<file path="src/rtl/xmem_bank_walker_pkg.sv">
// xmem_bank_walker_pkg
// Shared xmem parameters for the bank walker: address width and partition
// table geometry, memory types with their bank counts, the walk command
// layout, the walker FSM states and the SCALAR word-term helper.
package xmem_bank_walker_pkg;

  localparam int XMEM_AW            = 16;
  localparam int MAX_PARTITION      = 4;
  localparam int LOG2_MAX_PARTITION = 2;
  localparam int XMEM_WALK_STEP_DEF = 4;

  typedef enum logic [0:0] {
    MEM_TYPE_SCALAR = 1'b0,
    MEM_TYPE_ARRAY  = 1'b1
  } xmem_mem_type_e;

  // Number of physical banks per memory type.
  localparam logic [XMEM_AW-1:0] BANK_NUM [2] = '{16'd4, 16'd8};

  typedef struct packed {
    logic [LOG2_MAX_PARTITION-1:0] partIdx;
    logic [3:0]                    bankIdx;
    logic [XMEM_AW-1:0]            offset;
    logic [15:0]                   len;
  } xmem_walk_cmd_t;

  typedef enum logic [1:0] {
    IDLE = 2'd0,
    RUN  = 2'd1,
    FIN  = 2'd2
  } walk_state_e;

  // ((loc >> 2) * BANK_NUM) << 2, modulo 2^XMEM_AW. The multiplier is a
  // constant, so this reduces to shifts and adds. It is only needed to seed
  // the walker's accumulator at command acceptance.
  function automatic logic [XMEM_AW-1:0] scalar_word_term(input logic [XMEM_AW-1:0] loc);
    return ((loc >> 2) * BANK_NUM[MEM_TYPE_SCALAR]) << 2;
  endfunction

endpackage

</file>
<file path="src/rtl/xmem_bank2glb_adr.sv">
// xmem_bank2glb_adr
// Combinational conversion of a bank-local byte offset to a global address
// for one mapping type.
//   loc_i         bank-local byte offset (relative to subBankStart)
//   word_term_i   SCALAR only: ((loc_i>>2)*BANK_NUM)<<2, supplied precomputed
//   bank_idx_i    SCALAR only: physical bank index
//   range_start_i ARRAY/CYCLIC only: subRangeStart of the partition
//   size_mask_i   ARRAY/CYCLIC only: subBankSize-1 of the partition
//   glb_adr_o     global address
module xmem_bank2glb_adr
  import xmem_bank_walker_pkg::*;
#(
  parameter string RANGE_TYPE = "SCALAR",
  parameter int    BANK_IDX_W = 4
) (
  input  logic [XMEM_AW-1:0]    loc_i,
  input  logic [XMEM_AW-1:0]    word_term_i,
  input  logic [BANK_IDX_W-1:0] bank_idx_i,
  input  logic [XMEM_AW-1:0]    range_start_i,
  input  logic [XMEM_AW-1:0]    size_mask_i,
  output logic [XMEM_AW-1:0]    glb_adr_o
);

  localparam bit IS_SCALAR = (RANGE_TYPE == "SCALAR");

  logic [XMEM_AW-1:0] scalar_adr;
  logic [XMEM_AW-1:0] array_adr;

  // The word term has its low two bits clear, so adding the bank index
  // (shifted) and OR-ing the byte lane are equivalent to additions.
  assign scalar_adr = word_term_i + (XMEM_AW'(bank_idx_i) << 2)
                    + {{(XMEM_AW-2){1'b0}}, loc_i[1:0]};
  assign array_adr  = range_start_i + (loc_i & size_mask_i);

  assign glb_adr_o  = IS_SCALAR ? scalar_adr : array_adr;

endmodule

</file>
<file path="src/rtl/xmem_bank_walker.sv">
// xmem_bank_walker
// Inverse xmem address engine: walks a window of bank-local offsets in one
// bank of a partition and emits, per beat, the bank address and the global
// address that maps onto it. Used by flush/DMA-out to rebuild global
// addresses while draining a bank.
//   clk, rst        clock, synchronous active-high reset
//   cmd_*           walk request (valid/ready), partition, bank, offset, len
//   abort           drop the remaining beats of the current walk
//   subRangeStart,
//   subBankStart,
//   subBankSize     flattened partition tables, XMEM_AW bits per partition
//   out_*           beat stream (valid/ready), global/bank address, last
//   done            one-cycle pulse when a walk ends (normal, abort, error)
//   err             one-cycle pulse when a request is rejected
module xmem_bank_walker
  import xmem_bank_walker_pkg::*;
#(
  parameter string RANGE_TYPE = "SCALAR",
  parameter int    BANK_IDX_W = 4,
  parameter int    LEN_W      = 16,
  parameter int    STEP       = XMEM_WALK_STEP_DEF
) (
  input  logic                             clk,
  input  logic                             rst,
  input  logic                             cmd_valid,
  output logic                             cmd_ready,
  input  logic [LOG2_MAX_PARTITION-1:0]    cmd_partIdx,
  input  logic [BANK_IDX_W-1:0]            cmd_bankIdx,
  input  logic [XMEM_AW-1:0]               cmd_offset,
  input  logic [LEN_W-1:0]                 cmd_len,
  input  logic                             abort,
  input  logic [MAX_PARTITION*XMEM_AW-1:0] subRangeStart,
  input  logic [MAX_PARTITION*XMEM_AW-1:0] subBankStart,
  input  logic [MAX_PARTITION*XMEM_AW-1:0] subBankSize,
  output logic                             out_valid,
  input  logic                             out_ready,
  output logic [XMEM_AW-1:0]               out_adr,
  output logic [XMEM_AW-1:0]               out_bankAdr,
  output logic                             out_last,
  output logic                             done,
  output logic                             err
);

  localparam bit IS_SCALAR = (RANGE_TYPE == "SCALAR");
  localparam int STEP_SH   = $clog2(STEP);
  localparam int OVF_W     = XMEM_AW + LEN_W + 4;

  walk_state_e               state_q, state_d;
  logic [XMEM_AW-1:0]        loc_q, loc_d;
  logic [XMEM_AW-1:0]        word_q, word_d;
  logic [XMEM_AW-1:0]        bank_start_q, bank_start_d;
  logic [XMEM_AW-1:0]        range_start_q, range_start_d;
  logic [XMEM_AW-1:0]        size_mask_q, size_mask_d;
  logic [BANK_IDX_W-1:0]     bank_idx_q, bank_idx_d;
  logic [LEN_W-1:0]          rem_q, rem_d;
  logic                      err_q, err_d;

  logic [XMEM_AW-1:0]        tbl_range_start;
  logic [XMEM_AW-1:0]        tbl_bank_start;
  logic [XMEM_AW-1:0]        tbl_bank_size;
  logic [OVF_W-1:0]          walk_end;
  logic                      walk_ovf;
  logic [XMEM_AW-1:0]        loc_nxt;
  logic                      word_cross;
  logic                      hs;
  logic [XMEM_AW-1:0]        glb_adr;

  // Table entries of the requested partition, captured at acceptance.
  assign tbl_range_start = subRangeStart[cmd_partIdx*XMEM_AW +: XMEM_AW];
  assign tbl_bank_start  = subBankStart[cmd_partIdx*XMEM_AW +: XMEM_AW];
  assign tbl_bank_size   = subBankSize[cmd_partIdx*XMEM_AW +: XMEM_AW];

  // Window end computed wide enough that offset+len*STEP cannot wrap.
  assign walk_end = OVF_W'(cmd_offset) + (OVF_W'(cmd_len) << STEP_SH);
  assign walk_ovf = !IS_SCALAR && (walk_end > OVF_W'(tbl_bank_size));

  assign hs         = out_valid && out_ready;
  assign loc_nxt    = loc_q + XMEM_AW'(STEP);
  // STEP <= 4, so one advance crosses at most one 32-bit word boundary.
  assign word_cross = (loc_nxt[XMEM_AW-1:2] != loc_q[XMEM_AW-1:2]);

  always_comb begin
    state_d       = state_q;
    loc_d         = loc_q;
    word_d        = word_q;
    bank_start_d  = bank_start_q;
    range_start_d = range_start_q;
    size_mask_d   = size_mask_q;
    bank_idx_d    = bank_idx_q;
    rem_d         = rem_q;
    err_d         = 1'b0;
    case (state_q)
      IDLE: begin
        if (cmd_valid) begin
          bank_start_d  = tbl_bank_start;
          range_start_d = tbl_range_start;
          size_mask_d   = tbl_bank_size - XMEM_AW'(1);
          bank_idx_d    = cmd_bankIdx;
          loc_d         = cmd_offset;
          word_d        = scalar_word_term(cmd_offset);
          rem_d         = cmd_len;
          if (cmd_len == '0) begin
            state_d = FIN;
          end else if (walk_ovf) begin
            err_d   = 1'b1;
            state_d = FIN;
          end else begin
            state_d = RUN;
          end
        end
      end
      RUN: begin
        if (hs) begin
          loc_d = loc_nxt;
          rem_d = rem_q - LEN_W'(1);
          if (word_cross) begin
            word_d = word_q + (BANK_NUM[MEM_TYPE_SCALAR] << 2);
          end
          if (rem_q == LEN_W'(1)) begin
            state_d = FIN;
          end
        end
        // A beat handshaken together with abort has already been counted.
        if (abort) begin
          state_d = FIN;
        end
      end
      FIN: begin
        state_d = IDLE;
      end
      default: begin
        state_d = IDLE;
      end
    endcase
  end

  // Walk state register
  always_ff @(posedge clk) begin
    if (rst) begin
      state_q       <= IDLE;
      loc_q         <= '0;
      word_q        <= '0;
      bank_start_q  <= '0;
      range_start_q <= '0;
      size_mask_q   <= '0;
      bank_idx_q    <= '0;
      rem_q         <= '0;
      err_q         <= 1'b0;
    end else begin
      state_q       <= state_d;
      loc_q         <= loc_d;
      word_q        <= word_d;
      bank_start_q  <= bank_start_d;
      range_start_q <= range_start_d;
      size_mask_q   <= size_mask_d;
      bank_idx_q    <= bank_idx_d;
      rem_q         <= rem_d;
      err_q         <= err_d;
    end
  end

  xmem_bank2glb_adr #(
    .RANGE_TYPE (RANGE_TYPE),
    .BANK_IDX_W (BANK_IDX_W)
  ) u_bank2glb (
    .loc_i         (loc_q),
    .word_term_i   (word_q),
    .bank_idx_i    (bank_idx_q),
    .range_start_i (range_start_q),
    .size_mask_i   (size_mask_q),
    .glb_adr_o     (glb_adr)
  );

  // Beat outputs are decoded from registers only, so they stay stable while
  // the consumer stalls; addresses read zero outside a beat.
  assign cmd_ready   = (state_q == IDLE);
  assign out_valid   = (state_q == RUN);
  assign out_last    = out_valid && (rem_q == LEN_W'(1));
  assign out_bankAdr = out_valid ? (bank_start_q + loc_q) : '0;
  assign out_adr     = out_valid ? glb_adr : '0;
  assign done        = (state_q == FIN);
  assign err         = err_q;

endmodule
</file>
<file path="config.mk">
export PLATFORM = ihp-sg13g2
export DESIGN_NAME = xmem_bank_walker
export DESIGN_NICKNAME = d
export VERILOG_FILES = /design/src/rtl/xmem_bank_walker_pkg.sv /design/src/rtl/xmem_bank2glb_adr.sv /design/src/rtl/xmem_bank_walker.sv
export SDC_FILE = /design/constraint.sdc
export NUM_CORES = 1
export LEC_CHECK = 0
export BUFFER_PORTS_ARGS = -buffer_cell sg13g2_buf_2
export CAP_MARGIN = 30
export CORE_UTILIZATION = 50
export CTS_CLUSTER_SIZE = 8
export DETAILED_ROUTE_END_ITERATION = 10
export MAX_ROUTING_LAYER = Metal4
export PLACE_DENSITY = 0.84
export SYNTH_ARGS = -nofsm -noshare
export SYNTH_HDL_FRONTEND = slang
export SYNTH_SLANG_ARGS = --single-unit
</file>
<file path="constraint.sdc">
create_clock -name clk -period 2.39 [get_ports clk]
set_input_delay 0.239 -clock clk [delete_from_list [all_inputs] [get_ports clk]]
set_output_delay 0.239 -clock clk [all_outputs]
set_load 0.01 [all_outputs]
</file>
# Word level (Yosys, flattened, before mapping)
# Cells that the tools add are included.
dict set report totals {
  inputBits 235
  out_inout_bits 37
  reg_bits 70
}
dict set report op_classes {
  n_reduce_logical 9
  shifts 1
  eq_ne 9
  n_addsub 6
  n_mux 18
}
# op n
set op_table {}
lappend op_table {{$mux W16} 9}
lappend op_table {{$pmux W16 S2} 3}
lappend op_table {{$shiftx A64 B7 Y16} 1}
lappend op_table {{$add A16 B16 Y16} 1}
lappend op_table {{$add A16 B2 Y16} 1}
lappend op_table {{$add A16 B3 Y16 const B} 1}
lappend op_table {{$add A16 B5 Y16 const B} 1}
lappend op_table {{$add A16 B6 Y16} 1}
lappend op_table {{$eq A16 B1 Y1 const B} 1}
lappend op_table {{$logic_not A16 Y1} 1}
lappend op_table {{$sub A16 B1 Y16 const B} 1}
lappend op_table {{$ne A14 B14 Y1} 1}
lappend op_table {{$mux W2} 5}
lappend op_table {{$ne A3 B2 Y1 const B} 2}
lappend op_table {{$reduce_and A3 Y1} 2}
lappend op_table {{$ne A2 B1 Y1 const B} 2}
lappend op_table {{$pmux W2 S2} 1}
lappend op_table {{$reduce_and A4 Y1} 1}
lappend op_table {{$eq A2 B1 Y1 const B} 1}
lappend op_table {{$eq A2 B2 Y1 const B} 1}
lappend op_table {{$logic_and A1 B1 Y1} 2}
lappend op_table {{$logic_not A2 Y1} 1}
lappend op_table {{$ne A2 B2 Y1 const B} 1}
lappend op_table {{$reduce_and A2 Y1} 1}
lappend op_table {{$reduce_bool A2 Y1} 1}

# Depth between registers and ports, before layout
# Gate-level depths: netlist of the first run.
dict set report logic_depth {
  ltp_word 5
  depth_mapped 12
}

# Hierarchy
# A second synthesis of the first run with hierarchy kept.
dict set report hier_totals {
  hier_cells 947
  area_unflattened_um2 14004.0
}
# mod cells_each area_per_inst_um2 n_inst
set by_module_without_submodules {}
lappend by_module_without_submodules {xmem_bank_walker 886 13343.6 1}
lappend by_module_without_submodules {xmem_bank2glb_adr 61 660.4 1}

# Least setup slack after synthesis of the first run
# No wires, ideal clock.
dict set report synth_timing {
  kind {reg2out}
  start {reg loc_q[1]}
  end {out out_bankAdr[15]}
  arrival_ns 1.380
  setup_slack_ns 0.771
  path_stages_with_launch 12
  cell_sequence {dfrbpq_1 buf_8 nor2_2 o21ai_1 a21oi_2 a221oi_1 buf_4 o21ai_1 nor3_1 o21ai_1 a21oi_2 mux2_1}
}
dict set report synth_between {
  elab_chain_len 2
}
# item line_no
set synth_rtl {}
lappend synth_rtl {{start, declared} xmem_bank_walker.sv:49} ;# logic [XMEM_AW-1:0] loc_q, loc_d;
lappend synth_rtl {{start signal, assigned} xmem_bank_walker.sv:151} ;# loc_q <= loc_d;
lappend synth_rtl {{$add A16 B16 Y16} xmem_bank_walker.sv:179} ;# assign out_bankAdr = out_valid ? (bank_start_q + loc_q) : '0;
lappend synth_rtl {{$mux W16} xmem_bank_walker.sv:179}
lappend synth_rtl {{end, declared} xmem_bank_walker.sv:38} ;# output logic [XMEM_AW-1:0] out_bankAdr,
# No other way between the ends.

# Worst setup path in the final report of the first run
dict set report layout_timing {
  start {reg loc_q[0]}
  end {out out_bankAdr[10]}
}
# The elaborated chain is that of the path after synthesis.

==> results of run 1 <==
repair_timing:
action,4_1_cts,5_1_grt
setup endpoints to repair,0,3
hold buffers,0,0
setup buffers,0,4
where the power goes:
group / internal [W] / switching, W
combinational: 0.000301 / 0.000366
clock: 0.000522 / 0.000329
sequential: 0.00164 / 0.0000800
tightest hold or removal path, cell delays in order:
cell	delay, ns
buf_2	0.06
nand2_1	0.03
a21oi_1	0.05
final timing paths:
check                                  start                          to  slack (ns)  cells past startpoint
setup / recovery       loc_q[0]$_SDFFE_PP0P_             out_bankAdr[10]        0.23                     12
hold reg to reg   bank_idx_q[0]$_SDFFE_PP0P_  bank_idx_q[0]$_SDFFE_PP0P_        0.30                      2
hold / removal                 cmd_offset[1]       loc_q[1]$_SDFFE_PP0P_        0.07                      3
setup reg to reg       loc_q[2]$_SDFFE_PP0P_      loc_q[15]$_SDFFE_PP0P_        0.59                      9
placed cells by master, fill, tap and decap left out, drive strengths merged, types with 16 or more instances in the layout:
| cell | synthesis | final |
|---|---|---|
| inv | 19 | 33 |
| buf | 64 | 222 |
| tiehi | 1 | 66 |
| and2 | 24 | 24 |
| a22oi | 31 | 31 |
| nand2 | 84 | 84 |
| a21oi | 52 | 52 |
| o21ai | 65 | 65 |
| nor2 | 86 | 86 |
| dfrbpq | 66 | 66 |
| xnor2 | 32 | 32 |
| mux4 | 16 | 16 |
through the flow:
stage | utilization, % | std cells
finish | 62.8 | 887
global route | 62.8 | 887
CTS | 62.7 | 883
detailed placement | 60.1 | 852
global placement | 60.1 | 852
floorplan | - | 715
per-layer routing:
layer | vias to the layer above | global-route usage (%)
Metal5 | - | -
Metal4 | 0 | 0
Metal3 | 68 | 15.4
Metal2 | 2128 | 20.8
Metal1 | 2705 | -
kinds of logic (layout without fill, tap and decap cells):
group                  Yosys count  in the layout  share of synthesized area, %
buffers and inverters           83            255                          8.28
other                            2             67                         0.157
XOR/XNOR                        40             40                          6.26
flip-flops                      66             66                          34.9
AO/OA/AOI/OAI                  172            172                          18.7
AND/OR/NAND/NOR                263            263                          23.5
multiplexers                    24             24                          8.14
area by class of cell:
class | count | area (um2)
fillers | 979 | 6680
multi-input cells | 499 | 5260
flip-flops and latches | 66 | 3230
repair buffers | 205 | 1750
tie cells | 67 | 486
clock buffers | 17 | 392
inverters | 19 | 103
clock inverters | 14 | 76.2
registers in the layout, summed over array words and instances, names as in the netlist:
| name | cells |
|---|---|
| state_q | 2 |
| loc_q | 16 |
| bank_start_q | 16 |
| word_q | 12 |
| rem_q | 16 |
| bank_idx_q | 4 |
==> flow_metrics.py, run 1 <==
metrics = {
    "floorplan": {
        "die-area_um2": 29300,
        "die_x_um": 171,
        "rows": 35,
        "core_um2": 18000,
        "tapCellCount": 0,
        "die_h_um": 171,
        "initial_core_util_pct": 51.6,
        "ios": 272,
    },
    "route": {
        "wl_metal4_um": 268,
        "drt-initial-drc-count": 220,
        "vias": 4901,
        "dr.max_layer_used": "Metal4",
        "wl_per_cell_um": 21.8,
        "firstDrtPassIters": 4,
        "drtAntennaViolNets": 0,
        "wl_um": 19300,
        "metal2_length_um": 9770,
        "drc": 0,
        "routed-wl-metal3_um": 9300,
        "viasPerCell": 5.53,
    },
    "setup_path": {
        "crit_path_end_kind": "output port",
        "crit_slowest_cell": "dfrbpq_1",
        "crit_arrival_ns": 1.92,
        "criticalPathCategory": "reg2out",
        "crit_fanout": 4,
        "start_kind": "flip-flop",
        "cpPeakStageDelay_ns": 0.23,
        "cp_cell_sequence": "nand2_2 > o21ai_1 > a21oi_2 > a221oi_1 > buf_2 > buf_1 > o21ai_1 > a21oi_1 > a21oi_1 > xnor2_1 > nor2_1 > buf_2",
        "crit_family": "compound AO/OA/AOI/OAI gates",
        "cp.buffers_inverters": 3,
        "critPathRequiredTime_ns": 2.15,
    },
    "place": {
        "dp_hpwl_um": 15900,
        "dpl_cell_area_um2": 10800,
        "gp_congestion": 0.768,
        "io_buffers": 142,
        "dp_slack_ns": 0.531,
    },
    "logic_synthesis": {
        "synth_common_cells": "nor2_1 (84), nand2_1 (81), dfrbpq_1 (66), o21ai_1 (65), a21oi_1 (50)",
        "ys_ff_latch": 66,
        "synth-seq-area-share_pct": 34.9,
        "ys_top_cells_by_area": "dfrbpq_1 (35%), mux4_1 (6.6%), nor2_1 (6.6%)",
        "synth_cell_types": 36,
        "syn_avg_cell_area_um2": 14.3,
        "yosysTopAreaCell": "dfrbpq_1",
        "syn_area_um2": 9270,
        "netlist_instances": 650,
        "yosysMostFrequentCell": "nor2_1",
        "synth_top_area_share_pct": 34.9,
        "yosys_warnings": 1,
        "ys.flop_type": "dfrbpq_1",
    },
    "timing": {
        "relSlewSlack_pct": 85.1,
        "holdWs_ns": 0.0746,
        "fmax_mhz": 464,
        "drv_fanout": 1,
        "tightest_slew_ns": 0.373,
        "rsz0062_at_grt": "false",
        "final-max-slew-violation-count": 0,
        "finalHoldViolCount": 0,
        "fin_tns_setup_ns": 0,
        "min_period_ns": 2.16,
        "fin_worst_skew_ns": 0.00685,
        "setup_viol": 0,
        "period_share_pct": 90.2,
        "fin_ws_ns": 0.234,
    },
    "grt": {
        "grt_usage_pct": 12.4,
        "antenna_found_initial": 0,
        "grt_max_degree": 17,
        "grt_first_pass_wirelength_um": 30600,
        "grt_pass1_vias": 5181,
        "grt.overflow.total": 0,
    },
    "clocking": {
        "htreeDepth": 4,
        "cts_resized": 0,
        "clock_path_buffers": 2,
        "clock_latency_ns": 0.34,
        "clock-sinks": 66,
        "cts-buffers-inserted": 17,
        "cts_tree": "done",
        "clk_pin_slew_worst_paths_ns": 0.03,
        "root_buffer": "buf_4",
    },
    "hold_path": {
        "hold_path.class": "in2reg",
    },
    "cells_and_area": {
        "diodes": 0,
        "area_delta_synth_final_pct": 21.8,
        "nNetsFinal": 1110,
        "post-route-cell-area_um2": 11300,
        "layout-drive-gt1-share_pct": 19.2,
    },
    "power": {
        "p_per_area_nw_per_um2": 287,
        "power_w": 0.00324,
        "peakVddDrop_mv": 5.18,
        "p_leak_nw": 472,
    },
    "run": {
        "maxCapViolations": 0,
    },
    "run_status": {
        "violations": "fanout limit",
        "status": "complete, but fails checks",
    },
}
Power figures use the tool's default switching activity.
==> inputs of run 2 (changes only) <==
==> constraint.sdc (replaced) <==
create_clock -name clk -period 2.15 [get_ports clk]
set_input_delay 0.215 -clock clk [delete_from_list [all_inputs] [get_ports clk]]
set_output_delay 0.215 -clock clk [all_outputs]
set_load 0.01 [all_outputs]
==> flow_metrics.py, run 2 (same netlist as run 1, synthesis figures left out) <==
metrics = {
    "route": {
        "metal2_length_um": 9630,
        "wl_um": 19400,
        "firstDrtPassIters": 4,
        "viasPerCell": 5.52,
        "wl_per_cell_um": 21.8,
        "vias": 4911,
        "drc": 0,
        "drt-initial-drc-count": 213,
        "routed-wl-metal3_um": 9360,
        "drtAntennaViolNets": 0,
        "wl_metal4_um": 409,
    },
    "cells_and_area": {
        "area_delta_synth_final_pct": 22.5,
        "final_util_pct": 63.2,
        "layout-drive-gt1-share_pct": 20.9,
        "top_regs": "bank_start_q (16), loc_q (16), rem_q (16)",
        "layout_commonest_cell": "buf_2",
        "final_cell_mix": "buf_2 (146), nor2_1 (84), nand2_1 (79)",
        "nNetsFinal": 1112,
        "finalNonFillerCells": 889,
        "fillers": 961,
        "diodes": 0,
    },
    "hold_path": {
        "hold_depth": 3,
        "hold_path.class": "in2reg",
    },
    "setup_path": {
        "critPathRequiredTime_ns": 1.93,
        "crit_path_end_kind": "output port",
        "worstSetupEndpoint": "out_bankAdr[15]",
        "r2r_cells": 9,
        "reg2reg_to": "rem_q[12]$_SDFFE_PP0P_",
        "criticalPathCategory": "reg2out",
        "crit_arrival_ns": 1.83,
        "r2r_slack_ns": 0.39,
        "r2r_start": "state_q[1]$_SDFFE_PP0P_",
        "crit_fanout": 4,
        "startpoint": "loc_q[2]$_SDFFE_PP0P_",
        "start_kind": "flip-flop",
    },
    "floorplan": {
        "ios": 272,
        "rows": 35,
        "core_um2": 18000,
        "die-area_um2": 29300,
        "tapCellCount": 0,
        "initial_core_util_pct": 51.6,
        "die_h_um": 171,
        "die_x_um": 171,
    },
    "power": {
        "power_w": 0.00361,
        "p_sw_w": 0.000869,
        "comb_power_share_pct": 20.7,
        "power_frac_clock_pct": 26.3,
        "power_frac_seq_pct": 53.0,
        "p_leak_nw": 472,
        "p_sw_share_pct": 24.1,
        "p_int_w": 0.00274,
        "peakVddDrop_mv": 6.14,
        "p_per_area_nw_per_um2": 318,
    },
    "timing": {
        "fin_worst_skew_ns": 0.00466,
        "min_period_ns": 2.05,
        "holdWs_ns": 0.0543,
        "fin_ws_ns": 0.100,
        "period_share_pct": 95.3,
        "finalHoldViolCount": 0,
        "relSlewSlack_pct": 85.5,
        "fmax_mhz": 488,
        "final-max-slew-violation-count": 0,
        "tightest_slew_ns": 0.363,
        "setup_viol": 0,
        "drv_fanout": 1,
        "rsz0062_at_grt": "true",
    },
    "clocking": {
        "root_buffer": "buf_4",
        "clk_pin_slew_worst_paths_ns": 0.03,
        "cts-buffers-inserted": 17,
        "hold_buffers": 0,
        "clock-sinks": 66,
        "htreeDepth": 4,
        "clock_path_buffers": 2,
        "cts_tree": "done",
        "clock_latency_ns": 0.33,
    },
    "grt": {
        "grt.overflow.total": 0,
        "use_metal3_pct": 15.6,
        "metal4_usage_pct": 0.0311,
        "grt_usage_pct": 12.4,
        "grt_max_degree": 17,
        "grt_pass1_vias": 5192,
        "metal2_usage_pct": 20.7,
        "grt.busiest_layer": "Metal2",
        "grt_first_pass_wirelength_um": 30700,
        "antenna_found_initial": 0,
    },
    "place": {
        "dp_slack_ns": 0.346,
        "place_inst": 853,
        "dp_hpwl_um": 16000,
        "io_buffers": 142,
        "gp_congestion": 0.751,
    },
    "run_status": {
        "status": "complete, but fails checks",
        "violations": "fanout limit",
    },
    "run": {
        "maxCapViolations": 0,
    },
}
## run 2: changes by cell type in the layout (fill, tap and decap cells not counted), moves of 2 or more
cell / change
a21oi_1: -2
a21oi_2: +2
buf_2: +3
dfrbpq_1: -8
dfrbpq_2: +8
nand2_1: -2
nand2_2: +2
## run 2: stage by stage
step           area [um2]  TNS (ns)
2_1_floorplan        9740         0
3_3_place_gp        10800         0
3_5_place_dp        10800         0
4_1_cts             11300         0
5_1_grt             11400    -0.126
6_report            11400         0
## run 2: how the worst min path moves through the flow
stage	slack (ns)	end	from
CTS	0.04	loc_q[0]$_SDFFE_PP0P_	cmd_offset[0]
global placement	0.29	bank_idx_q[0]$_SDFFE_PP0P_	bank_idx_q[0]$_SDFFE_PP0P_
global route	0.02	loc_q[0]$_SDFFE_PP0P_	cmd_offset[0]
finish	0.05	loc_q[0]$_SDFFE_PP0P_	cmd_offset[0]
detailed placement	0.30	bank_idx_q[0]$_SDFFE_PP0P_	bank_idx_q[0]$_SDFFE_PP0P_
floorplan	0.27	state_q[1]$_SDFFE_PP0P_	state_q[1]$_SDFFE_PP0P_
## run 2: what timing repair did
item	in CTS	in global routing
pin swaps	1	11
setup buffers	2	3
endpoints found under the hold margin	0	0
setup endpoints to repair	2	8
gates resized for setup	0	14
## run 2: metal layers
metal   vias to the layer above  part of all wire, %
Metal3                       84                   48
Metal4                        0                  2.1
Metal1                     2710                    -
Metal2                     2117                   50
Metal5                        -                    0
## run 2: power groups by stage
stage / registers (W) / logic [W] / clock network (W)
final: 0.00192 / 0.000747 / 0.000950
after global routing: 0.00193 / 0.000831 / 0.00103
after CTS: 0.00191 / 0.000738 / 0.000969
after detailed placement: 0.00193 / 0.000731 / 0
after global placement: 0.00192 / 0.000716 / 0
after floorplan: 0.00188 / 0.000580 / 0
## run 2: final cells by class
type,count,area (um2),area share (%)
Multi-Input combinational cell,499,5280,46.5
Sequential cell,66,3250,28.6
Timing Repair Buffer,207,1770,15.6
Tie cell,67,486,4.28
Clock buffer,17,392,3.45
Inverter,19,103,0.911
Clock inverter,14,76.2,0.671
## run 2: critical path, cell delays in order (launching register included)
cell and delay [ns]:
dfrbpq_2 0.20, buf_2 0.08, and2_1 0.10, a21o_1 0.12, a21oi_2 0.04, a221oi_1 0.16
buf_2 0.13, o21ai_1 0.10, nor3_1 0.11, o21ai_1 0.13, a21oi_2 0.09, mux2_1 0.16
buf_2 0.09
==> inputs of run 3 (changes only) <==
--- a/config.mk
+++ b/config.mk
@@ -12,6 +12,7 @@
 export DETAILED_ROUTE_END_ITERATION = 10
 export MAX_ROUTING_LAYER = Metal4
 export PLACE_DENSITY = 0.84
+export RECOVER_POWER = 25
 export SYNTH_ARGS = -nofsm -noshare
 export SYNTH_HDL_FRONTEND = slang
 export SYNTH_SLANG_ARGS = --single-unit
==> constraint.sdc (replaced) <==
create_clock -name clk -period 2.5 [get_ports clk]
set_input_delay 0.25 -clock clk [delete_from_list [all_inputs] [get_ports clk]]
set_output_delay 0.25 -clock clk [all_outputs]
set_load 0.01 [all_outputs]
==> flow_metrics.py, run 3 (same netlist as run 1, synthesis figures left out) <==
metrics = {
    "route": {
        "vias": 4947,
        "wl_metal4_um": 523,
        "firstDrtPassIters": 4,
        "drtAntennaViolNets": 0,
        "viasPerCell": 5.62,
        "dr.max_layer_used": "Metal4",
        "drt-initial-drc-count": 269,
        "wl_um": 19500,
        "drc": 0,
        "routed-wl-metal3_um": 9340,
        "metal2_length_um": 9640,
        "wl_per_cell_um": 22.2,
    },
    "place": {
        "dp_hpwl_um": 16000,
        "dpl_cell_area_um2": 10800,
        "gp_congestion": 0.776,
        "dp_slack_ns": 0.600,
        "io_buffers": 142,
    },
    "clocking": {
        "hold_buffers": 0,
        "clock-sinks": 66,
        "cts-buffers-inserted": 17,
        "cts_resized": 0,
        "post-cts-setup-buffers": 0,
        "clock_path_buffers": 2,
        "clk_pin_slew_worst_paths_ns": 0.03,
        "cts_tree": "done",
        "htreeDepth": 4,
        "clock_latency_ns": 0.33,
        "root_buffer": "buf_4",
    },
    "setup_path": {
        "cp.buffers_inverters": 1,
        "crit_slowest_cell": "o21ai_1",
        "crit_top_cell": "o21ai_1",
        "cpPeakStageDelay_ns": 0.24,
        "criticalPathCategory": "reg2out",
        "crit_family": "compound AO/OA/AOI/OAI gates",
        "crit_arrival_ns": 2.02,
        "cp_cell_sequence": "nand2_2 > o21ai_1 > a21oi_2 > a221oi_1 > o21ai_1 > nor3_1 > o21ai_1 > a21oi_2 > mux2_1 > buf_2",
        "crit_path_end_kind": "output port",
        "crit_fanout": 4,
        "start_kind": "flip-flop",
        "critPathRequiredTime_ns": 2.25,
    },
    "grt": {
        "antenna_found_initial": 0,
        "grt_pass1_vias": 5132,
        "grt_max_degree": 17,
        "grt.overflow.total": 0,
        "grt_first_pass_wirelength_um": 30900,
        "grt_usage_pct": 12.5,
    },
    "timing": {
        "setup_viol": 0,
        "fin_tns_setup_ns": 0,
        "final-max-slew-violation-count": 0,
        "rsz0062_at_grt": "false",
        "fin_worst_skew_ns": 0.00293,
        "finalHoldViolCount": 0,
        "drv_fanout": 1,
        "fin_ws_ns": 0.233,
        "relSlewSlack_pct": 84.8,
        "fmax_mhz": 441,
        "min_period_ns": 2.27,
        "tightest_slew_ns": 0.380,
        "period_share_pct": 90.7,
    },
    "power": {
        "p_leak_nw": 472,
        "p_sw_share_pct": 24.0,
        "p_sw_w": 0.000743,
        "power_frac_seq_pct": 53.2,
        "comb_power_share_pct": 20.5,
        "p_int_w": 0.00235,
        "peakVddDrop_mv": 2.56,
        "power_frac_clock_pct": 26.3,
        "p_per_area_nw_per_um2": 275,
    },
    "floorplan": {
        "rows": 35,
        "die_x_um": 171,
        "die-area_um2": 29300,
        "tapCellCount": 0,
        "die_h_um": 171,
        "initial_core_util_pct": 51.6,
        "ios": 272,
        "core_um2": 18000,
    },
    "run_status": {
        "violations": "fanout limit",
        "status": "complete, but fails checks",
    },
    "cells_and_area": {
        "post-route-cell-area_um2": 11200,
        "diodes": 0,
        "top_regs": "bank_start_q (16), loc_q (16), rem_q (16)",
        "nNetsFinal": 1103,
        "final_cell_mix": "buf_2 (140), nor2_1 (84), nand2_1 (81)",
        "layout_commonest_cell": "buf_2",
        "layout-drive-gt1-share_pct": 19.0,
        "area_delta_synth_final_pct": 21.2,
        "final_util_pct": 62.5,
    },
    "run": {
        "maxCapViolations": 0,
    },
    "hold_path": {
        "hold_path.class": "in2reg",
    },
}
run 3: cell count changes in the layout (fill, tap and decap cells not counted), sizes merged:
cell | previous run | this run
buf | 224 | 215
run 3: tightest hold or removal path, cell delays in order:
cell	delay, ns
buf_2	0.06
nand2_1	0.03
a21oi_1	0.04
run 3: final timing paths:
check	slack [ns]	cells past startpoint	from	to
hold / removal	0.08	3	cmd_offset[0]	loc_q[0]$_SDFFE_PP0P_
setup / recovery	0.23	10	loc_q[0]$_SDFFE_PP0P_	out_bankAdr[15]
hold reg to reg	0.30	2	bank_idx_q[1]$_SDFFE_PP0P_	bank_idx_q[1]$_SDFFE_PP0P_
setup reg to reg	0.72	9	loc_q[2]$_SDFFE_PP0P_	loc_q[15]$_SDFFE_PP0P_
run 3: final cells by class:
type                            instances  area (um2)
Clock buffer                           17         392
Clock inverter                         14        76.2
Fill cell                             987        6730
Inverter                               19         103
Multi-Input combinational cell        499        5260
Sequential cell                        66        3230
Tie cell                               67         486
Timing Repair Buffer                  198        1690
run 3: power by group through the flow:
stage	Sequential, W	Combinational [W]	Clock, W
floorplan	0.00162	0.000498	0
global placement	0.00166	0.000611	0
detailed placement	0.00166	0.000626	0
CTS	0.00165	0.000632	0.000826
global route	0.00166	0.000708	0.000883
finish	0.00165	0.000635	0.000814
run 3: routing by layer:
metal	up-vias	track usage [%]
Metal3	100	15.4
Metal5	-	-
Metal4	0	0
Metal1	2701	-
Metal2	2146	21.4
run 3: through the flow:
step / hold WS [ns] / cells / power, W
global route: 0.0594 / 880 / 0.00325
CTS: 0.0728 / 880 / 0.00310
finish: 0.0835 / 880 / 0.00309
detailed placement: 0.294 / 849 / 0.00229
floorplan: 0.272 / 715 / 0.00212
global placement: 0.289 / 849 / 0.00227
